$ cat config.mk
export PLATFORM = asap7
export DESIGN_NAME = inst_fetch_decode
export DESIGN_NICKNAME = d
export VERILOG_FILES = /design/src/rtl/inst_fetch_decode.sv
export SDC_FILE = /design/constraint.sdc
export NUM_CORES = 1
export LEC_CHECK = 0
export BUFFER_PORTS_ARGS = -buffer_cell BUFx2_ASAP7_75t_R
export CAP_MARGIN = 0
export CORE_AREA = 1 1 8.7 8.9
export CORNER = TC
export CTS_BUF_LIST = BUFx2_ASAP7_75t_R BUFx4_ASAP7_75t_R BUFx8_ASAP7_75t_R
export CTS_CLUSTER_DIAMETER = 30
export DETAILED_ROUTE_END_ITERATION = 10
export DIE_AREA = 0 0 9.7 9.9
export PLACE_DENSITY = 0.75
export SLEW_MARGIN = 20
export SYNTH_ARGS = -nofsm -noshare
export SYNTH_HDL_FRONTEND = slang
export SYNTH_SLANG_ARGS = --single-unit
$ cat constraint.sdc
# times in ps, capacitances in fF
create_clock -name CLK -period 745 [get_ports CLK]
set_input_delay 74.5 -clock CLK [delete_from_list [all_inputs] [get_ports CLK]]
set_output_delay 74.5 -clock CLK [all_outputs]
set_load 5 [all_outputs]
$ cat src/rtl/inst_fetch_decode.sv
// rtl/inst_fetch_decode.sv - byte-serial fetch and registered decode front end for the 8-bit core
// Optional HALT state enabled by defining IFD_HALT_EN; otherwise MOV MS=00 decodes as a NOP.
module inst_fetch_decode (
    input  logic       CLK,
    input  logic       RST,
    input  logic [7:0] PC,
    output logic [9:0] PM_ADDR,
    input  logic [7:0] PM_DATA,
    output logic       EXEC_STB,
    output logic       MEM_INST,
    output logic       ALU_INST,
    output logic       JMP_INST,
    output logic       IRS,
    output logic [1:0] MS,
    output logic [2:0] RS,
    output logic [2:0] AR,
    output logic [2:0] BS,
    output logic [3:0] OP,
    output logic [7:0] IMM,
    output logic       HALTED
);

    typedef enum logic [2:0] {F0, F1, F2, F3, EXEC, HALT} state_t;

    state_t     state, next_state;
    logic [7:0] b0, b1;
    logic [1:0] bi;
    logic       need_imm, halt_dec;
    logic [7:0] dec_b1, dec_imm;
    logic       d_mem, d_alu, d_jmp, d_irs;
    logic [1:0] d_ms;
    logic [2:0] d_rs, d_ar, d_bs;
    logic [3:0] d_op;
    logic [7:0] d_imm;

    assign PM_ADDR = {PC, bi};

    // In F2 the live PM_DATA is B1, so length and HALT are known before B1 is registered.
    always_comb begin
        bi       = 2'd0;
        need_imm = 1'b0;
        halt_dec = 1'b0;
        case (state)
            F1:      bi = 2'd1;
            F2:      bi = 2'd2;
            default: bi = 2'd0;
        endcase
        case (b0[7:6])
            2'b00, 2'b11: need_imm = PM_DATA[3];
            2'b01:        need_imm = (PM_DATA[5:4] == 2'b10);
            default:      need_imm = 1'b1;
        endcase
`ifdef IFD_HALT_EN
        halt_dec = (b0[7:6] == 2'b01) && (PM_DATA[5:4] == 2'b00);
`endif
        next_state = state;
        case (state)
            F0:   next_state = F1;
            F1:   next_state = F2;
            F2: begin
                if (halt_dec)      next_state = HALT;
                else if (need_imm) next_state = F3;
                else               next_state = EXEC;
            end
            F3:   next_state = EXEC;
            EXEC: next_state = F0;
            HALT: next_state = HALT;
            default: next_state = F0;
        endcase
    end

    // Decode source: B1 is live in F2 and registered in F3; the immediate exists only in F3.
    always_comb begin
        dec_b1  = (state == F3) ? b1 : PM_DATA;
        dec_imm = (state == F3) ? PM_DATA : 8'd0;
        d_mem   = 1'b0;
        d_alu   = 1'b0;
        d_jmp   = 1'b0;
        d_irs   = 1'b0;
        d_ms    = 2'b00;
        d_rs    = 3'd0;
        d_ar    = 3'd0;
        d_bs    = 3'd0;
        d_op    = 4'd0;
        d_imm   = 8'd0;
        case (b0[7:6])
            2'b00, 2'b11: begin
                d_alu = 1'b1;
                d_mem = (b0[7:6] == 2'b00);
                d_rs  = b0[5:3];
                d_ar  = b0[2:0];
                d_op  = dec_b1[7:4];
                d_irs = dec_b1[3];
                d_bs  = dec_b1[2:0];
                d_imm = dec_imm;
            end
            2'b01: begin
                if (dec_b1[5:4] != 2'b00) begin
                    d_mem = 1'b1;
                    d_ms  = dec_b1[5:4];
                    d_rs  = b0[5:3];
                    d_ar  = b0[2:0];
                    d_bs  = dec_b1[2:0];
                    d_imm = dec_imm;
                end
            end
            default: begin
                d_jmp = 1'b1;
                d_op  = dec_b1[7:4];
                d_imm = dec_imm;
            end
        endcase
    end

    always_ff @(posedge CLK) begin
        if (RST) begin
            state    <= F0;
            b0       <= 8'd0;
            b1       <= 8'd0;
            EXEC_STB <= 1'b0;
            MEM_INST <= 1'b0;
            ALU_INST <= 1'b0;
            JMP_INST <= 1'b0;
            IRS      <= 1'b0;
            MS       <= 2'b00;
            RS       <= 3'd0;
            AR       <= 3'd0;
            BS       <= 3'd0;
            OP       <= 4'd0;
            IMM      <= 8'd0;
        end else begin
            state <= next_state;
            if (state == F1) b0 <= PM_DATA;
            if (state == F2) b1 <= PM_DATA;
            EXEC_STB <= (next_state == EXEC);
            if (next_state == EXEC) begin
                MEM_INST <= d_mem;
                ALU_INST <= d_alu;
                JMP_INST <= d_jmp;
                IRS      <= d_irs;
                MS       <= d_ms;
                RS       <= d_rs;
                AR       <= d_ar;
                BS       <= d_bs;
                OP       <= d_op;
                IMM      <= d_imm;
            end else begin
                MEM_INST <= 1'b0;
                ALU_INST <= 1'b0;
                JMP_INST <= 1'b0;
                IRS      <= 1'b0;
                MS       <= 2'b00;
                RS       <= 3'd0;
                AR       <= 3'd0;
                BS       <= 3'd0;
                OP       <= 4'd0;
                IMM      <= 8'd0;
            end
        end
    end

`ifdef IFD_HALT_EN
    always_ff @(posedge CLK) begin
        if (RST) HALTED <= 1'b0;
        else     HALTED <= (next_state == HALT);
    end
`else
    assign HALTED = 1'b0;
`endif

endmodule

==> results.yml, run 1 <==
clock_tree:
  cts-buffers-inserted: 5
  clk_pin_slew_worst_paths_ps: 39
  clock_sinks: 47
  insertion_delay_ps: 54
  cts_tree: "done"
  ctsResizeCount: 0
  postCtsSetupRepairBufs: 0
  cts.hold.buffers_added: 0
  htree_levels: 2
  cts-root-buf: "BUFx2"
  clk_path_buf_depth: 2
timing:
  setup_viol: 0
  max-slew-margin-rel: 0.5531
  final.setup.tns_ps: 0
  min_period_ps: 391.5
  finalHoldViolations: 0
  max_clock_freq_mhz: 2554
  worst_slew_pin_slew_ps: 143.0
  rsz0062_at_grt: "false"
  period_share: 0.5255
  finClkSkew_ps: 4.913
  finalWorstSetupSlack_ps: 353.5
  maxSlewViolCount: 0
floorplan:
  dieHeight_um: 9.900
  start_util: 0.4904
  rows: 28
  die-area_sq_um: 96.03
  die_x_um: 9.700
  core-area_sq_um: 57.97
  ios: 57
setup_path:
  crit_slowest_cell: "OR3x1"
  arrival_ps: 317
  rrSetupSlack_ps: 455
  worstPathCellList: "INVx2, OR3x1, INVx1, BUFx2"
  max_stage_delay_ps: 88
  r2r-end: "MS[0]"
  path_buf_inv: 3
  path_max_fanout: 18
  r2r-start: "state[0]"
  ff2ff_path_depth: 4
  cp_top_family: "buffers and inverters"
  start_kind: "register"
  crit_type: "register to output port"
  cp.required_ps: 671
  cp-end-kind: "output port"
drt:
  wl_per_cell_um: 1.542
  dr.first_iter.drc_count: 54
  viasPerCell: 5.956
  drc: 0
  first_pass_iters: 3
  finalWirelength_um: 458
  drtAntennaViolNets: 0
  via_count: 1769
placed_design:
  portBuffers: 39
  routabilityCongestion: 0.5065
  post-place-ws_ps: 421.9
  post-dp-hpwl_um: 336.6
  place_area_sq_um: 31.20
finish:
  utilization: 0.5480
  fin_area_sq_um: 31.77
  regArea_sq_um: 13.71
  area.growth.synth_to_final_pct: 11.74
  final_layout_size_suffix_gt1_frac: 0.4606
  num-fill-cells: 330
  fin_nets: 258
  n_antenna_cell: 0
  multi_input_area_sq_um: 10.82
outcome:
  status: "finished clean"
global_route:
  grt_usage: 0.05982
  grt_use_m4: 0.02480
  grt_util_m2: 0.1356
  busiest_layer: "M2"
  grt-ovfl-total: 0
  grt_max_degree: 21
  first_global_vias: 1651
  grtUsagem3: 0.1109
  grt_pass1_wl_um: 736
power_and_ir_drop:
  p_int_w: 0.0001523
  p_total_w: 0.0002415
  leakage_nw: 27.95
  switching_share: 0.3690
  p_comb_frac: 0.389
  seqPwrFrac: 0.480
  clkPwrFrac: 0.131
  powerDensity_nw_per_um2: 7601
  irDropWorstVdd_v: 0.001585
  p_sw_w: 0.00008912
synthesis:
  synth-main-ff-cell: "DFFHQNx1"
  ys_seq_area_frac: 0.4821
  yosysTopAreaCell: "DFFHQNx1"
  synth_comb_area_leader: "simple AND/OR/NAND/NOR gates"
  synthAdderAreaFrac: 0
  yosys.area_share.simple: 0.2441
  ys_async_sr_fraction: 0
  synth.top_cells.by_count: "DFFHQNx1, INVx1, AND4x2, OA211x2, NAND2x1"
  synth_xor_area_frac: 0.01128
  ys_types: 31
  synth_top_area_share: 0.4821
  ys.warnings.count: 1
  synth.avg_cell_area_sq_um: 0.1335
  syn_inst: 213
  synth_nets: 231
  synth_area_leaders: "DFFHQNx1, AND4x2, OA211x2, INVx1, NAND2x1"
  ys_ff_latch: 47
  synth_compound_area_frac: 0.1251
  syn_area_sq_um: 28.43
  synth.most_common_cell: "DFFHQNx1"
hold_path:
  min_to: "state[1]"
  whs_path_depth: 2
  hold_path.startpoint: "RST"
  hold_path.class: "input pin to register"
run:
  drv_cap: 0
## cell families (layout without fill, tap and decap cells)
| group | after synthesis | after routing |
|---|---|---|
| and+or+nand+nor | 69 | 69 |
| buffers and inverters | 65 | 93 |
| DFF | 47 | 47 |
| AOI/OAI and AO/OA | 29 | 29 |
| xor gates and xnor gates | 2 | 2 |
| other | 1 | 1 |
## layer usage
layer / up-vias / wire length (um)
M1: 745 / -
M2: 891 / 195
M3: 93 / 206
M4: 34 / 36
M5: 6 / 19
M6: 0 / 0
M7: - / 0
## final cells by class
type	count	share of cell area
Tie cell	1	0.001377
Timing Repair Buffer	39	0.08949
Clock inverter	1	0.001836
Tap cell	56	0.05140
Sequential cell	47	0.4314
Multi-Input combinational cell	100	0.3405
Inverter	46	0.06792
Clock buffer	7	0.01606
## worst register-to-register path, stage delays in order (launching register included)
cell and delay, ps:
DFFHQNx1 78, INVx2 43, AND3x1 78, OA21x2 43, AND4x2 36
## worst max path at each step
stage / startpoint / end / slack (ps) / depth (start not counted)
6_report: state[0] / PM_ADDR[1] / 353 / 4
3_5_place_dp: state[0] / PM_ADDR[1] / 422 / 4
4_1_cts: state[0] / PM_ADDR[1] / 355 / 4
3_3_place_gp: state[0] / PM_ADDR[1] / 425 / 4
5_1_grt: state[0] / PM_ADDR[1] / 341 / 4
2_1_floorplan: state[2] / PM_ADDR[1] / 465 / 5
## registers in the layout, summed over array words and instances, names as in the netlist
signal / flops
MS: 2
JMP_INST: 1
AR: 3
ALU_INST: 1
BS: 3
IMM: 8
state: 3
b0: 8
OP: 4
b1: 8
IRS: 1
RS: 3
MEM_INST: 1
EXEC_STB: 1
## stage by stage
step	instances	hold slack, ps
after floorplan	213	59.04
after global placement	289	60.82
after detailed placement	289	61.12
after CTS	297	32.85
after global routing	297	31.72
final	297	33.60
## power by group through the flow
stage	clock network (W)	logic (W)	registers, W
global route	0.0000339	0.0000984	0.000117
floorplan	0	0.0000880	0.000118
detailed placement	0	0.0000938	0.000120
global placement	0	0.0000928	0.000119
CTS	0.0000322	0.0000941	0.000116
finish	0.0000316	0.0000941	0.000116
## cell usage in the layout, fill, tap and decap left out, types with 2 or more instances in the layout
cell type / instances
AND4x2: 18
AOI21x1: 4
INVx4: 2
NAND2x1: 15
DFFHQNx1: 47
BUFx2: 46
AND4x1: 4
OR2x2: 12
OR3x1: 3
OA211x2: 18
XOR2x2: 2
OA21x2: 2
OR5x1: 2
AND3x1: 4
INVx2: 3
AND2x2: 3
OR4x1: 5
INVx1: 41
(Power assumes the default switching activity.)
==> run 2: changes to the inputs <==
--- a/config.mk
+++ b/config.mk
@@ -5,14 +5,15 @@
 export SDC_FILE = /design/constraint.sdc
 export NUM_CORES = 1
 export LEC_CHECK = 0
+export ABC_AREA = 1
 export BUFFER_PORTS_ARGS = -buffer_cell BUFx2_ASAP7_75t_R
 export CAP_MARGIN = 0
-export CORE_AREA = 1 1 8.7 8.9
+export CORE_AREA = 1 1 8.8 9
 export CORNER = TC
 export CTS_BUF_LIST = BUFx2_ASAP7_75t_R BUFx4_ASAP7_75t_R BUFx8_ASAP7_75t_R
 export CTS_CLUSTER_DIAMETER = 30
 export DETAILED_ROUTE_END_ITERATION = 10
-export DIE_AREA = 0 0 9.7 9.9
+export DIE_AREA = 0 0 9.8 10
 export PLACE_DENSITY = 0.75
 export SLEW_MARGIN = 20
 export SYNTH_ARGS = -nofsm -noshare
==> constraint.sdc (replaced) <==
# times in ps, capacitances in fF
create_clock -name CLK -period 400 [get_ports CLK]
set_input_delay 40 -clock CLK [delete_from_list [all_inputs] [get_ports CLK]]
set_output_delay 40 -clock CLK [all_outputs]
set_load 5 [all_outputs]
==> run 2 against run 1 <==
- critical path depth decreased by 1
- non-clock buffer count increased by 7
- register-to-register slack got worse by 330 ps
- count of clock-buffer cells in the layout decreased by 2
- sequential cell count unchanged
- via count increased by 3.9%
- combinational power increased by 1%
- clock power increased by 80%
- die area increased by 2.1%
- synthesized cell count increased by 12%
- final cell count increased by 11%
==> results.yml, run 2 <==
outcome:
  status: "finished clean"
drt:
  drtAntennaViolNets: 0
  drc: 0
  finalWirelength_um: 436
  m2Wirelength_um: 178
  via_count: 1838
  wl_per_cell_um: 1.317
  viasPerCell: 5.553
  dr.first_iter.drc_count: 23
  routed-wl-m4_um: 35
  route.m3.wl_um: 198
  first_pass_iters: 5
clock_tree:
  insertion_delay_ps: 55
  cts-buffers-inserted: 5
  htree_levels: 2
  cts_tree: "done"
  postCtsSetupRepairBufs: 0
  ctsResizeCount: 0
  clk_pin_slew_worst_paths_ps: 42
  cts-root-buf: "BUFx2"
  clk_path_buf_depth: 2
  cts.hold.buffers_added: 1
  clock_sinks: 47
global_route:
  grt-ovfl-total: 0
  grt_max_degree: 19
  grt_pass1_wl_um: 738
  grt_usage: 0.05839
  first_global_vias: 1672
finish:
  area.growth.synth_to_final_pct: 13.71
  utilization: 0.5558
  reg_top3: "IMM x8, b0 x8, b1 x8"
  final_cells: 331
  n_antenna_cell: 0
  final_layout_size_suffix_gt1_frac: 0.3223
  final_cell_mix: "INVx1, BUFx2, DFFHQNx1"
  fin_nets: 290
  final_common_cell: "INVx1"
timing:
  finClkSkew_ps: 5.346
  period_share: 0.8277
  rsz0062_at_grt: "false"
  final.setup.tns_ps: 0
  min_period_ps: 331.1
  max-slew-margin-rel: 0.5576
  max_clock_freq_mhz: 3020
  setup_viol: 0
  worst_hold_slack_ps: 3.871
  worst_slew_pin_slew_ps: 141.6
  finalHoldViolations: 0
  maxSlewViolCount: 0
synthesis:
  ys_async_sr_fraction: 0
  synthAdderAreaFrac: 0
  synth.avg_cell_area_sq_um: 0.1242
  synth_xor_area_frac: 0.005427
  synth_area_leaders: "DFFHQNx1, INVx1, NOR2x1, OA21x2, OAI21x1"
  ys_seq_area_frac: 0.4637
  ys.warnings.count: 1
  syn_inst: 238
  yosysTopAreaCell: "DFFHQNx1"
  syn_area_sq_um: 29.55
  synth.most_common_cell: "INVx1"
  ys_ff_latch: 47
  synth_comb_area_leader: "simple AND/OR/NAND/NOR gates"
  synth_nets: 256
  synth_top_area_share: 0.4637
  synth_compound_area_frac: 0.1737
  synth-main-ff-cell: "DFFHQNx1"
  synth.top_cells.by_count: "INVx1, DFFHQNx1, NOR2x1"
  ys_types: 24
  yosys.area_share.simple: 0.2087
power_and_ir_drop:
  p_int_w: 0.0002111
  irDropWorstVdd_v: 0.002137
  p_total_w: 0.0003224
  powerDensity_nw_per_um2: 9594
  switching_share: 0.3453
  leakage_nw: 28.20
  clkPwrFrac: 0.177
  p_comb_frac: 0.296
  seqPwrFrac: 0.527
  p_sw_w: 0.0001113
floorplan:
  dieHeight_um: 10
  core-area_sq_um: 60.46
  ios: 57
  die-area_sq_um: 98.00
  rows: 29
  die_x_um: 9.800
  start_util: 0.4888
setup_path:
  cp.required_ps: 360
  cp_top_family: "flip-flops"
  worstPathCellList: "INVx3, NOR2x1, BUFx2"
  crit_slowest_cell: "DFFHQNx1"
  max_stage_delay_ps: 87
  arrival_ps: 291
  start_kind: "register"
  cp-end-kind: "output port"
  path_max_fanout: 17
  path_buf_inv: 2
  crit_type: "register to output port"
hold_path:
  hold_path.class: "input pin to register"
placed_design:
  post-dp-hpwl_um: 345.9
  portBuffers: 39
  post-place-cells: 317
  routabilityCongestion: 0.4907
run:
  drv_cap: 0
==> run 2: path summary, 6_finish.rpt <==
path                            cells after the start  slack, ps         end       start
worst max register to register                      7        122       BS[2]       b0[6]
worst min-delay path                                2          4       b0[6]  PM_DATA[6]
worst min register to register                      3         54       AR[2]       b0[2]
worst max-delay path                                3         69  PM_ADDR[1]    state[0]
==> run 2: power by group through the flow <==
stage / sequential, W / clock (W) / combinational, W
2_1_floorplan: 0.000175 / 0 / 0.0000912
3_3_place_gp: 0.000177 / 0 / 0.0000943
3_5_place_dp: 0.000177 / 0 / 0.0000946
4_1_cts: 0.000170 / 0.0000587 / 0.0000951
5_1_grt: 0.000171 / 0.0000623 / 0.000101
6_report: 0.000170 / 0.0000569 / 0.0000955
==> run 2: metal layers <==
metal / up-vias / global-route usage / part of all wire
M1: 779 / - / -
M2: 927 / 0.1244 / 0.41
M3: 88 / 0.1103 / 0.45
M4: 38 / 0.02547 / 0.080
M5: 6 / 0.02493 / 0.050
M6: 0 / 0.001323 / 0
M7: - / 0 / 0
==> run 2: final cells by class <==
type	instances	area [sq um]
Tie cell	1	0.04374
Clock buffer	5	0.3645
Timing Repair Buffer	46	3.368
Sequential cell	47	13.71
Fill cell	329	26.86
Clock inverter	3	0.1750
Tap cell	58	1.691
Inverter	62	2.799
Multi-Input combinational cell	109	11.46
==> run 2: kinds of logic (layout without fill, tap and decap cells) <==
family | Yosys count | after routing
buf+inv | 81 | 116
simple gates | 60 | 60
compound gates | 48 | 48
flops | 47 | 47
other cells | 1 | 1
xor+xnor | 1 | 1
==> run 2: through the flow <==
step	setup WS [ps]	cell area [sq um]
floorplan	160.2	29.55
global placement	127.1	32.63
detailed placement	122.0	32.63
CTS	67.96	33.24
global route	56.32	33.61
finish	68.93	33.61
==> run 2: worst register-to-register path, stage by stage (launching register included) <==
cell,delay [ps]
DFFHQNx1,78
INVx2,22
NAND2x2,19
AOI21x1,21
OAI21x1,15
AOI21x1,49
NAND2x2,44
NOR2x1,20
==> run 3: changes to the inputs <==
==> constraint.sdc (replaced) <==
# times in ps, capacitances in fF
create_clock -name CLK -period 330 [get_ports CLK]
set_input_delay 33 -clock CLK [delete_from_list [all_inputs] [get_ports CLK]]
set_output_delay 33 -clock CLK [all_outputs]
set_load 5 [all_outputs]
==> run 3 against run 2 <==
- power increased by 22%
- sequential share of layout area down 0.33 points
- clock skew up 0.53 ps
- setup slack worse by 38 ps
- critical path type unchanged
==> results.yml, run 3 (synthesized netlist as in run 2, its figures left out) <==
outcome:
  status: "finished clean"
floorplan:
  start_util: 0.4888
  core-area_sq_um: 60.46
  die_x_um: 9.800
  dieHeight_um: 10
  die-area_sq_um: 98.00
  ios: 57
  rows: 29
placed_design:
  portBuffers: 39
  place_area_sq_um: 32.72
  routabilityCongestion: 0.4907
  post-place-cells: 318
  post-dp-hpwl_um: 352.7
  post-place-ws_ps: 51.23
timing:
  finalWorstSetupSlack_ps: 31.04
  rsz0062_at_grt: "false"
  period_share: 0.9059
  finClkSkew_ps: 5.878
  setup_viol: 0
  worst_slew_pin_slew_ps: 114.7
  final.setup.tns_ps: 0
  max_clock_freq_mhz: 3345
  finalHoldViolations: 0
  maxSlewViolCount: 0
  max-slew-margin-rel: 0.6416
  min_period_ps: 299.0
finish:
  fin_nets: 294
  final_layout_size_suffix_gt1_frac: 0.3297
  final_cells: 334
  area.growth.synth_to_final_pct: 14.65
  n_antenna_cell: 0
  final_common_cell: "INVx1"
  num-fill-cells: 340
  final_cell_mix: "INVx1, BUFx2, DFFHQNx1"
  reg_top3: "IMM x8, b0 x8, b1 x8"
  fin_area_sq_um: 33.88
clock_tree:
  cts-root-buf: "BUFx2"
  clock_sinks: 47
  cts_tree: "done"
  clk_pin_slew_worst_paths_ps: 38
  ctsResizeCount: 0
  clk_path_buf_depth: 2
  insertion_delay_ps: 55
  cts-buffers-inserted: 5
  htree_levels: 2
global_route:
  grt-ovfl-total: 0
  first_global_vias: 1690
  grt_usage: 0.05857
  grt_pass1_wl_um: 734
  grt_max_degree: 19
drt:
  routed-wl-m4_um: 31
  finalWirelength_um: 434
  viasPerCell: 5.452
  m2Wirelength_um: 179
  first_pass_iters: 3
  wl_per_cell_um: 1.299
  route.m3.wl_um: 202
  drc: 0
  drtAntennaViolNets: 0
  dr.first_iter.drc_count: 54
  via_count: 1821
setup_path:
  cp-end-kind: "output port"
  ff2ff_path_depth: 7
  crit_type: "register to output port"
  cp_top_family: "flip-flops"
  cp.required_ps: 297
  path_max_fanout: 10
  max_stage_delay_ps: 85
  worstSetupPathDepth: 3
  crit_slowest_cell: "DFFHQNx1"
  worstPathCellList: "INVx3, AND3x1, BUFx2"
  arrival_ps: 266
  start_kind: "register"
  path_buf_inv: 2
run:
  drv_cap: 0
hold_path:
  hold_path.class: "input pin to register"
  whs_path_depth: 3
power_and_ir_drop:
  irDropWorstVdd_v: 0.002338
  p_total_w: 0.0003920
  leakage_nw: 28.56
  powerDensity_nw_per_um2: 11570
-- run 3: repair_timing --
action                    4_1_cts  5_1_grt
setup buffers                   0        0
hold buffers                    7        2
hold endpoints to repair        7        2
-- run 3: cell type report --
| type | instances | area [sq um] | share of cell area |
|---|---|---|---|
| sequential | 47 | 13.71 | 0.4045 |
| clock buffer | 6 | 0.4374 | 0.01291 |
| timing repair buffer | 50 | 3.674 | 0.1084 |
| tie | 1 | 0.04374 | 0.001291 |
| tap | 58 | 1.691 | 0.04991 |
| inverter | 62 | 2.799 | 0.08262 |
| clock inverter | 1 | 0.07290 | 0.002151 |
| multi-input combinational | 109 | 11.46 | 0.3382 |
-- run 3: metal layers --
metal / GRT usage / up-vias / share of wire
M7: 0 / - / 0
M1: - / 786 / -
M5: 0.02493 / 4 / 0.046
M6: 0.001323 / 0 / 0
M3: 0.1135 / 88 / 0.47
M2: 0.1247 / 904 / 0.41
M4: 0.02219 / 39 / 0.071
-- run 3: through the flow --
step	hold WS [ps]	utilization
final	1.916	0.5604
after floorplan	27.71	-
after detailed placement	51.96	0.5411
after global routing	0.2654	0.5604
after global placement	51.96	0.5411
after CTS	0.3038	0.5580
-- run 3: final timing paths --
kind	startpoint	end	slack [ps]
setup reg to reg	b0[6]	BS[2]	53
hold reg to reg	b0[0]	AR[0]	57
setup / recovery	state[0]	PM_ADDR[0]	31
hold / removal	RST	state[1]	2
-- run 3: report_power, final --
part / internal (W) / total [W] / switching, W
Combinational: 0.0000429 / 0.000117 / 0.0000735
Clock: 0.0000198 / 0.0000694 / 0.0000496
Sequential: 0.000196 / 0.000206 / 0.0000102
Total: 0.000259 / 0.000392 / 0.000133
-- run 3: worst min-delay path: stages --
cell	delay, ps
BUFx2	13
BUFx2	20
AOI21x1	9
